`config.mk`:
```
export PLATFORM = asap7
export DESIGN_NAME = soda_payout_driver
export DESIGN_NICKNAME = d
export VERILOG_FILES = /design/src/rtl/soda_payout_driver.sv
export SDC_FILE = /design/constraint.sdc
export NUM_CORES = 1
export LEC_CHECK = 0
export BUFFER_PORTS_ARGS = -buffer_cell BUFx4_ASAP7_75t_R
export CAP_MARGIN = 0
export CORE_MARGIN = 1.5
export CORE_UTILIZATION = 59
export CORNER = TC
export CTS_BUF_LIST = BUFx8_ASAP7_75t_R BUFx16f_ASAP7_75t_R
export DETAILED_ROUTE_END_ITERATION = 16
export GPL_ROUTABILITY_DRIVEN = 0
export HOLD_SLACK_MARGIN = 15.0
export PLACE_DENSITY_LB_ADDON = 0.1
export SLEW_MARGIN = 20
export SYNTH_ARGS = -nofsm -noshare
export SYNTH_HDL_FRONTEND = slang
export SYNTH_SLANG_ARGS = --single-unit
export TNS_END_PERCENT = 20
```
`constraint.sdc`:
```
# times in ps, capacitances in fF
create_clock -name clk -period 545 [get_ports clk]
set_input_delay 81.75 -clock clk [delete_from_list [all_inputs] [get_ports clk]]
set_output_delay 81.75 -clock clk [all_outputs]
set_load 1 [all_outputs]
```
`src/rtl/soda_payout_driver.sv`:
```
// Actuator sequencer for the vending dispense interface: product gate, then dimes, then nickel.
// Each actuation is a fixed pulse followed by an acknowledge wait with timeout into a sticky fault.
module soda_payout_driver #(
    parameter int unsigned PULSE_CYC   = 4,
    parameter int unsigned TIMEOUT_CYC = 16
) (
    input  logic clk,
    input  logic rst,
    input  logic dis,
    input  logic oN,
    input  logic oD,
    input  logic o2D,
    input  logic vend_ack,
    input  logic dime_ack,
    input  logic nick_ack,
    output logic vend_fire,
    output logic dime_fire,
    output logic nick_fire,
    output logic busy,
    output logic done,
    output logic overrun,
    output logic fault
);

    localparam int unsigned PW = $clog2(PULSE_CYC + 1);
    localparam int unsigned TW = $clog2(TIMEOUT_CYC + 1);
    localparam logic [PW-1:0] PULSE_LAST   = PW'(PULSE_CYC - 1);
    localparam logic [TW-1:0] TIMEOUT_LAST = TW'(TIMEOUT_CYC - 1);

    typedef enum logic [2:0] {
        IDLE, VEND_FIRE, VEND_WAIT, DIME_FIRE, DIME_WAIT, NICK_FIRE, NICK_WAIT, FAULT
    } state_t;

    state_t        state, state_n;
    logic [PW-1:0] pcnt, pcnt_n;
    logic [TW-1:0] tcnt, tcnt_n;
    logic          vend_pend, vend_n;
    logic [1:0]    dime_cnt, dime_n;
    logic          nick_cnt, nick_n;
    logic          req, done_n, overrun_n;

    function automatic state_t pick(input logic v, input logic [1:0] d, input logic n);
        if (v)            return VEND_FIRE;
        else if (d != '0) return DIME_FIRE;
        else if (n)       return NICK_FIRE;
        else              return IDLE;
    endfunction

    assign req = dis | oN | oD | o2D;

    always_comb begin
        state_n   = state;
        pcnt_n    = pcnt;
        tcnt_n    = tcnt;
        vend_n    = vend_pend;
        dime_n    = dime_cnt;
        nick_n    = nick_cnt;
        overrun_n = req && (state != IDLE);
        unique case (state)
            IDLE: if (req) begin
                vend_n  = dis;
                dime_n  = {o2D, 1'b0} + {1'b0, oD};
                nick_n  = oN;
                state_n = pick(dis, {o2D, 1'b0} + {1'b0, oD}, oN);
            end
            VEND_FIRE, DIME_FIRE, NICK_FIRE: begin
                if (pcnt == PULSE_LAST) begin
                    case (state)
                        VEND_FIRE: state_n = VEND_WAIT;
                        DIME_FIRE: state_n = DIME_WAIT;
                        default:   state_n = NICK_WAIT;
                    endcase
                end else begin
                    pcnt_n = pcnt + PW'(1);
                end
            end
            VEND_WAIT, DIME_WAIT, NICK_WAIT: begin
                // An acknowledge on the expiry edge still counts as success.
                if (state == VEND_WAIT && vend_ack) begin
                    vend_n  = 1'b0;
                    state_n = pick(1'b0, dime_cnt, nick_cnt);
                end else if (state == DIME_WAIT && dime_ack) begin
                    dime_n  = dime_cnt - 2'd1;
                    state_n = pick(1'b0, dime_cnt - 2'd1, nick_cnt);
                end else if (state == NICK_WAIT && nick_ack) begin
                    nick_n  = 1'b0;
                    state_n = IDLE;
                end else if (tcnt == TIMEOUT_LAST) begin
                    state_n = FAULT;
                end else begin
                    tcnt_n = tcnt + TW'(1);
                end
            end
            FAULT: state_n = FAULT;
            default: state_n = IDLE;
        endcase
        if (state_n != state) begin
            pcnt_n = '0;
            tcnt_n = '0;
        end
        done_n = (state != IDLE) && (state_n == IDLE);
    end

    always_ff @(posedge clk or posedge rst) begin
        if (rst) begin
            state     <= IDLE;
            pcnt      <= '0;
            tcnt      <= '0;
            vend_pend <= 1'b0;
            dime_cnt  <= '0;
            nick_cnt  <= 1'b0;
            vend_fire <= 1'b0;
            dime_fire <= 1'b0;
            nick_fire <= 1'b0;
            busy      <= 1'b0;
            done      <= 1'b0;
            overrun   <= 1'b0;
            fault     <= 1'b0;
        end else begin
            state     <= state_n;
            pcnt      <= pcnt_n;
            tcnt      <= tcnt_n;
            vend_pend <= vend_n;
            dime_cnt  <= dime_n;
            nick_cnt  <= nick_n;
            vend_fire <= (state_n == VEND_FIRE);
            dime_fire <= (state_n == DIME_FIRE);
            nick_fire <= (state_n == NICK_FIRE);
            busy      <= (state_n != IDLE);
            done      <= done_n;
            overrun   <= overrun_n;
            fault     <= (state_n == FAULT);
        end
    end

endmodule
```
==> metrics, run 1 <==
status=finished, final reports clean; CTS Buf Count=3; largest net degree at the start of global routing=22; Net Sw Frac=0.415; worst r2r src=state[0]; Post-Synthesis Cells=~130; clk buf depth=2; Max Slew Vio Count=0; FF-to-FF path depth=7; sequential share of power=0.327; num rows=20; final setup fails=0; Area Overhead vs Synth=20.2%; Post-Syn Area=between 15 and 20 um2; M2 WL=121 um; I/O Buffers=15; Switch Pwr=0.101 mW; final worst slack=166 ps; period utilization=0.696; FMAX=2.64 GHz; Leak=16.7 nW; max incr delay on CP=104 ps; register area share after synthesis=0.416; All-Layer GR Usage=0.0562; number of global-route vias before repair=around 1200; worst reg2reg endpoint=pcnt[0]; clock sinks=21; initial drt markers=37; die area=75.5 um2; Pre-antenna DRT Iters=2; Startpoint Class=flop; DP HPWL=approximately 260 um; internal power=0.142 mW; Seq cells post-synth=21; worst vdd rail ir drop=6.34 mV; Stages on worst setup path=7; RSZ-0062 raised after global routing=no; Clock Skew=1.99 ps; crit path to=pcnt[0]; Overflow after GRT=0; top-area cell type share of the netlist area=0.416; core area=roughly 31 um2; Yosys cell types=33; crit-path max FO=14; die width=roughly 8.7 um; Setup TNS Final=0 ps; CP required=587 ps; worst hold path type=flop to flop; M3 wire len=175 um; Final ANT Viol Nets=0; largest area contributor in the netlist=DFFASRHQNx1; first-pass GRT wire length=570 um; CTS tree=done; CP Buf/Inv Count=1; Final Hold Vio Count=0; design area=23.0 um2; Cell Chain, Critical Path=INVx1 -> OR3x1 -> AO221x1 -> OA211x2 -> OAI22x1 -> AOI221x1 -> AND4x2; Via Count=between 1000 and 1500; endpoint class of the critical path=flop; worst skew pair latency=around 45 ps; Initial Utilization=0.624; maxcap violations=0; dpl cell area=approximately 22 um2; buffer count from post-CTS setup fixing=0; drt total wl=~330 um; slowest cell on the critical path=DFFASRHQNx1; combinational share of power=0.527; Final Critical Period=about 380 ps; worst slew pin tran=roughly 170 ps; drt drc=0; top cells by area, synth=DFFASRHQNx1 42%, AND3x1 4.1%, INVx1 4.1%; post-DR wirelength/cell=~1.6 um; Layout Nets=179; yosys warns=1; Clk pwr share=0.146; Setup WS pre-CTS=~170 ps; CP arrival=~420 ps; Largest delay share family, worst path=compound AO/OA/AOI/OAI gates; Die Height=between 8 and 9 um; Clock Tree Root=BUFx8; cts repair resizes=0; I/O pin cnt=16; Clock transition at path regs=16 ps; Vias/cell=~6.3; critical path class=flop to flop; ratio of cells with drive above 1 in the final layout=0.308; Pwr Density=around 11000 mW/mm2; flop2flop setup slack=roughly 170 ps; Syn Area/Cell=roughly 0.14 um2; wire length on M4=30 um; CP startpoint=state[0]; H-tree depth=1; Inserted Diodes=0; # hold bufs at CTS=0; Worst slew margin=0.459
placed cells by master (no fill, tap or decap), drive strengths merged:
master and count:
AND4 6, OAI22 1, INV 19, AO31 1
OA21 3, OR3 8, BUF 18, XNOR2 3
AOI21 4, NAND2 6, TIEHI 21, AND3 11
AO221 4, NOR2 8, OA211 4, DFFASRHQN 21
AO21 6, AOI221 1, AO22 3, OR4 3
OAI21 5, XOR2 3, AND2 6, OR2 4
power groups by stage:
stage               sequential [mW]  clock [mW]  combinational, mW
floorplan                    0.0736           0              0.114
global placement             0.0801           0              0.126
detailed placement           0.0804           0              0.128
CTS                          0.0796      0.0360              0.128
global route                 0.0809      0.0376              0.134
finish                       0.0797      0.0355              0.128
routing by layer:
layer  track usage  part of all wire  vias up
M1               -                 -      513
M2           0.125              0.36      713
M3           0.116              0.53       74
M4          0.0160             0.090        8
M5          0.0162             0.015        0
M6               0                 0        0
M7               0                 0        -
metrics by stage:
stage	utilization	power, mW	hold slack (ps)	std cells
after CTS	0.750	0.244	64.9	209
after global placement	0.730	0.206	65.2	205
after floorplan	-	0.188	60.3	153
final	0.750	0.243	64.9	209
after detailed placement	0.730	0.208	65.3	205
after global routing	0.750	0.253	67.3	209
synth_stat cells, drive strengths merged:
library cell  instances
XNOR2                 3
AND2                  6
AOI221                1
OR2                   4
AND3                 11
DFFASRHQN            21
TIEHI                 1
OR4                   3
INV                  18
OAI21                 5
OAI22                 1
AND4                  6
NAND2                 6
NOR2                  8
OR3                   8
AO221                 4
OA211                 4
BUF                   3
AO21                  6
AO22                  3
AOI21                 4
AO31                  1
XOR2                  3
OA21                  3
cell families after synthesis:
family / count (synthesis) / share of synthesized area
simple gates: 52 / 0.268
compound gates: 32 / 0.204
buf+inv: 21 / 0.0580
other cells: 1 / 0.00229
flops: 21 / 0.416
xor+xnor: 6 / 0.0511
worst min path at each step:
stage	startpoint	depth (start not counted)	slack, ps	to
6_report	nick_cnt	1	65	nick_cnt
5_1_grt	oN	3	67	nick_cnt
4_1_cts	nick_cnt	1	65	nick_cnt
3_5_place_dp	nick_cnt	1	65	nick_cnt
3_3_place_gp	nick_cnt	1	65	nick_cnt
2_1_floorplan	nick_cnt	1	60	nick_cnt
cell type report:
| cell class | count | area (um2) |
|---|---|---|
| Clock buffer | 3 | 0.525 |
| Clock inverter | 1 | 0.0875 |
| Fill cell | 158 | 7.64 |
| Inverter | 18 | 0.787 |
| Multi-Input combinational cell | 90 | 10.0 |
| Sequential cell | 21 | 7.96 |
| Tap cell | 40 | 1.17 |
| Tie cell | 21 | 0.919 |
| Timing Repair Buffer | 15 | 1.53 |
state kept, by name, summed over array words and instances, names as in the netlist:
register   count
tcnt           5
nick_cnt       1
pcnt           3
fault          1
vend_fire      1
done           1
dime_fire      1
state          3
nick_fire      1
busy           1
overrun        1
dime_cnt       2
No activity file was read; power rests on OpenSTA's default activity.
==> run 2: changes to the inputs <==
CORE_UTILIZATION = 52   (was 59)
clock period = 310 ps   (was 545 ps; I/O delays follow)
==> run 2 against run 1 <==
The run now ends with setup timing unresolved. Combinational power grew 150%. Final cell count grew 17%. Fmax up 15%. Total power increased by 110%. Clock-buffer cell count stayed put. Clock power increased by 75%. Clock skew grew 0.14 ps. Largest power group unchanged.
==> metrics, run 2 (synthesis gave the netlist of run 1 again) <==
worst skew pair latency=45 ps (about the same); core area=35.9 um2 (+17%); CP arrival=358 ps (-63 ps); commonest cells after routing, fill and taps aside=28 x BUFx3, 21 x DFFASRHQNx1, 21 x TIEHIx1, 17 x INVx1, 15 x BUFx4; Top reg by flops=tcnt; Clock Skew=2.13 ps (+0.141 ps); DP HPWL=305 um (+16%); Clock transition at path regs=17 ps (about the same); Final Critical Period=330 ps (-50.0 ps); internal power=0.308 mW (+120%); Worst slew margin=0.454 (-0.00561); clock sinks=21 (unchanged); number of global-route vias before repair=1340 (+8.3%); clk buf depth=2 (unchanged); worst vdd rail ir drop=5.84 mV (-7.9%); worst r2r src=state[1]; Via Count=1458 (+11%); ratio of cells with drive above 1 in the final layout=0.420 (+0.112); die area=82.1 um2 (+8.7%); Layout Nets=210 (+17%); sequential share of power=0.250 (-0.077); final setup fails=11 (+11); endpoint class of the critical path=flop; Filler cells=210 (+33%); Area Overhead vs Synth=35.9%; period utilization=1.06 (+0.367); commonest non-fill, non-tap cell in the layout=BUFx3; Clk pwr share=0.124 (-0.022); I/O pin cnt=16 (unchanged); CTS tree=done; Util after Layout=0.723 (-0.0277); crit-path max FO=8 (-6); Initial Utilization=0.532 (-0.0922); Largest regs=tcnt (5), pcnt (3), state (3); H-tree depth=1 (unchanged); Die Height=9.06 um (+4.3%); maxcap violations=0 (unchanged); drt total wl=369 um (+11%); All-Layer GR Usage=0.0595 (+0.00327); worst hold path type=input port to asynchronous set/reset pin; Setup TNS Final=-109 ps (-109 ps); FMAX=3.03 GHz (+15%); number of flip-flops in the largest register=5 (unchanged); CP required=338 ps (-249 ps); Pre-antenna DRT Iters=3 (+1); Max Slew Vio Count=0 (unchanged); num rows=22 (+10%); post-DR wirelength/cell=1.51 um (-4.8%); failing checks=setup timing; Pwr Density=19300 mW/mm2 (+82%); FF/Latch Area=7.96 um2 (unchanged); die width=9.06 um (+4.3%); Final ANT Viol Nets=0 (unchanged); final worst slack=-19.5 ps (-185 ps); combinational share of power=0.626 (+0.099); CTS Buf Count=3 (unchanged); worst slew pin tran=175 ps (+1.79 ps); status=complete, but fails checks; CP startpoint=state[1]; Leak=21.8 nW (+31%); first-pass GRT wire length=616 um (+8.1%); critical path class=flop to flop; Startpoint Class=flop; Net Sw Frac=0.386 (-0.0285); Vias/cell=5.98 (-4.5%); initial drt markers=27 (-27%); I/O Buffers=15 (unchanged); Clock Tree Root=BUFx8; RSZ-0062 raised after global routing=yes; Inserted Diodes=0 (unchanged); Final Hold Vio Count=0 (unchanged); drt drc=0 (unchanged); multi-input logic area=10.0 um2 (unchanged); Switch Pwr=0.194 mW (+92%); Overflow after GRT=0 (unchanged); largest net degree at the start of global routing=22 (unchanged)
[run 2: cell count changes in the layout (fill, tap and decap cells not counted)]
cell and change:
INVx2 +1, BUFx6f +2, BUFx3 +28, BUFx4f +1
INVx1 -1
[run 2: path summary, 6_finish.rpt]
kind | endpoint | slack (ps) | depth (start not counted)
max | tcnt[3] | -20 | 8
min | pcnt[2] | 47 | 2
max reg2reg | tcnt[3] | -20 | 8
min reg2reg | nick_cnt | 66 | 1
max in group asynchronous | state[2] | 230 | 2
min in group clk | dime_cnt[1] | 50 | 3
[run 2: through the flow]
| step | hold WS (ps) | instances | total power, mW | setup slack, ps | area, um2 |
|---|---|---|---|---|---|
| global placement | 64.9 | 236 | 0.427 | -14.9 | 24.9 |
| detailed placement | 65.9 | 236 | 0.431 | -19.5 | 24.9 |
| global route | 51.4 | 244 | 0.521 | -24.9 | 26.0 |
| finish | 47.0 | 244 | 0.502 | -19.5 | 26.0 |
| CTS | 42.1 | 241 | 0.494 | -13.7 | 25.6 |
| floorplan | 49.7 | 153 | 0.330 | -16.4 | 20.0 |
[run 2: timing repair]
action / 4_1_cts / 5_1_grt
hold buffers: 0 / 0
endpoints found under the hold margin: 0 / 0
resized for setup: 0 / 3
setup endpoints to repair: 10 / 13
setup buffers: 1 / 3
pin swaps: 5 / 15
cloned: 0 / 0
[run 2: layer usage]
layer  wire length [um]  global-route usage  vias up
M1                    -                   -      576
M4                   27              0.0170        8
M2                  138               0.127      814
M7                    0                   0        -
M5                    4              0.0123        0
M3                  198               0.130       60
M6                    0                   0        0
[run 2: layout make-up]
class                      instances  area share
timing repair buffer              46       0.169
tie                               21      0.0354
inverter                          18      0.0309
clock buffer                       3      0.0202
tap                               44      0.0494
multi-input combinational         90       0.385
sequential                        21       0.307
clock inverter                     1     0.00337
[run 2: critical path, stage by stage (launching register included)]
cell	delay (ps)
DFFASRHQNx1	76
BUFx3	29
AND3x4	28
NAND2x2	10
OR4x1	33
OA211x2	42
NAND2x2	15
XNOR2x1	35
AND4x2	42
[run 2: power by group through the flow]
stage                     clock network [mW]  registers, mW  logic, mW
after floorplan                            0          0.130      0.200
after global placement                     0          0.128      0.300
after detailed placement                   0          0.129      0.302
after CTS                             0.0627          0.127      0.304
after global routing                  0.0653          0.128      0.327
final                                 0.0622          0.126      0.314
==> run 3: changes to the inputs <==
PLACE_DENSITY = 0.76   (was unset)
PLACE_DENSITY_LB_ADDON = unset   (was 0.1)
==> run 3 against run 2 <==
The run still ends with setup timing unresolved. Combinational power rose by 2%. Highest routed layer unchanged. Non-clock buffer count did not move. Register-to-register slack better by 9 ps. Sequential power fell by 3%. Via count increased by 2.0%. Sequential cell count did not move. First-iteration DRC count shrank 3.7%. Global-route usage rose by 0.097 points. Clock power barely moved. Critical path type unchanged. Largest cell class unchanged. Sequential share of layout area hardly changed. Utilization shrank 0.081 points.
==> metrics, run 3 (synthesis gave the netlist of run 1 again) <==
post-DR wirelength/cell=1.56 um (+3.0%); design area=25.9 um2 (-0.11%); worst slew pin tran=174 ps (-0.421 ps); worst vdd rail ir drop=6.31 mV (+7.9%); total power=0.505 mW (+0.69%); Initial Utilization=0.532 (unchanged); initial drt markers=26 (-3.7%); Worst slew margin=0.455 (+0.00131); Startpoint Class=flop; Area Overhead vs Synth=35.7%; endpoint class of the critical path=flop; failing checks=setup timing; Final Critical Period=320 ps (-9.29 ps); Inserted Diodes=0 (unchanged); Top reg by flops=tcnt; Util after Layout=0.722 (-0.000811); Final ANT Viol Nets=0 (unchanged); clock sinks=21 (unchanged); final worst slack=-10.2 ps (+9.29 ps); CTS Buf Count=3 (unchanged); maxcap violations=0 (unchanged); Pwr Density=19500 mW/mm2 (+0.80%); I/O pin cnt=16 (unchanged); Final Hold Vio Count=0 (unchanged); Overflow after GRT=0 (unchanged); Die Height=9.06 um (unchanged); Clock Tree Root=BUFx8; final setup fails=8 (-3); wire length on M4=38 um (+41%); I/O Buffers=15 (unchanged); core area=35.9 um2 (unchanged); num rows=22 (unchanged); period utilization=1.03 (-0.0300); worst hold path type=input port to flop; Leak=21.6 nW (-0.80%); Vias/cell=6.09 (+2.0%); Fin Hold WS=42.7 ps (-4.24 ps); CP arrival=348 ps (-9 ps); Via Count=1487 (+2.0%); ratio of cells with drive above 1 in the final layout=0.420 (unchanged); crit-path max FO=8 (unchanged); RSZ-0062 raised after global routing=yes; number of flip-flops in the largest register=5 (unchanged); Layout Nets=210 (unchanged); number of global-route vias before repair=1367 (+2.0%); die width=9.06 um (unchanged); commonest non-fill, non-tap cell in the layout=BUFx3; clk buf depth=2 (unchanged); Max Slew Vio Count=0 (unchanged); FMAX=3.12 GHz (+2.9%); M3 wire len=197 um (-0.51%); Clock transition at path regs=16 ps (about the same); largest net degree at the start of global routing=22 (unchanged); drt drc=0 (unchanged); critical path class=flop to flop; first-pass GRT wire length=619 um (+0.49%); die area=82.1 um2 (unchanged); All-Layer GR Usage=0.0604 (+0.000969); Setup TNS Final=-53.6 ps (+55.6 ps); worst skew pair latency=46 ps (about the same); H-tree depth=1 (unchanged); Pre-antenna DRT Iters=2 (-1); Largest regs=tcnt (5), pcnt (3), state (3); Clock Skew=2.29 ps (+0.159 ps); CP required=338 ps (about the same); dpl cell area=25.1 um2 (+0.59%); DP HPWL=313 um (+2.7%); M2 WL=136 um (-1.4%); status=complete, but fails checks; commonest cells after routing, fill and taps aside=29 x BUFx3, 21 x DFFASRHQNx1, 21 x TIEHIx1, 17 x INVx1, 15 x BUFx4; drt total wl=380 um (+3.0%); CTS tree=done
-- run 3: cell types whose count changed in the layout (fill, tap and decap cells not counted) --
cell,previous run,this run
BUFx3,28,29
BUFx4f,1,0
-- run 3: critical path, cell delays in order, from the launching register on --
cell and delay [ps]:
DFFASRHQNx1 59, BUFx6f 24, AND4x1 33, OR3x1 21, AO221x1 26, OA211x2 33, OAI22x1 14, AOI221x1 43
AND4x2 48
-- run 3: metal layers --
metal,global-route usage,part of all wire,vias up
M1,-,-,576
M2,0.128,0.36,820
M3,0.134,0.52,83
M4,0.0149,0.10,8
M5,0.0150,0.018,0
M6,0,0,0
M7,0,0,-
-- run 3: power breakdown --
part / switching (mW) / internal, mW / total [mW]
combinational: 0.152 / 0.169 / 0.321
clock: 0.0276 / 0.0346 / 0.0622
sequential: 0.0159 / 0.106 / 0.122
-- run 3: final timing paths --
check	slack [ps]	start	depth (start not counted)	endpoint
worst max-delay path	-10	state[2]	8	tcnt[1]
worst min-delay path	43	oN	4	nick_cnt
worst max register to register	-10	state[2]	8	tcnt[1]
worst min register to register	75	nick_cnt	2	nick_cnt
max in group asynchronous	230	rst	2	state[1]
min in group asynchronous	48	rst	2	nick_cnt
-- run 3: per-stage QoR --
step / setup slack (ps) / cells
6_report: -10.2 / 244
5_1_grt: -19.5 / 244
4_1_cts: -10.6 / 243
3_5_place_dp: -15.4 / 237
3_3_place_gp: -9.54 / 237
2_1_floorplan: -16.4 / 153
-- run 3: final cells by class --
| cell class | instances | area, um2 |
|---|---|---|
| tie | 21 | 0.919 |
| clock buffer | 3 | 0.525 |
| sequential | 21 | 7.96 |
| timing repair buffer | 46 | 4.36 |
| clock inverter | 1 | 0.0875 |
| fill | 192 | 9.99 |
| tap | 44 | 1.28 |
| multi-input combinational | 90 | 10.0 |
| inverter | 18 | 0.802 |
-- run 3: what timing repair did --
action / 4_1_cts / 5_1_grt
pin swaps: 5 / 3
setup buffers: 2 / 1
endpoints found under the setup margin: 9 / 10
hold buffers: 0 / 0
resized for setup: 0 / 0
hold endpoints to repair: 0 / 0
cloned: 0 / 0
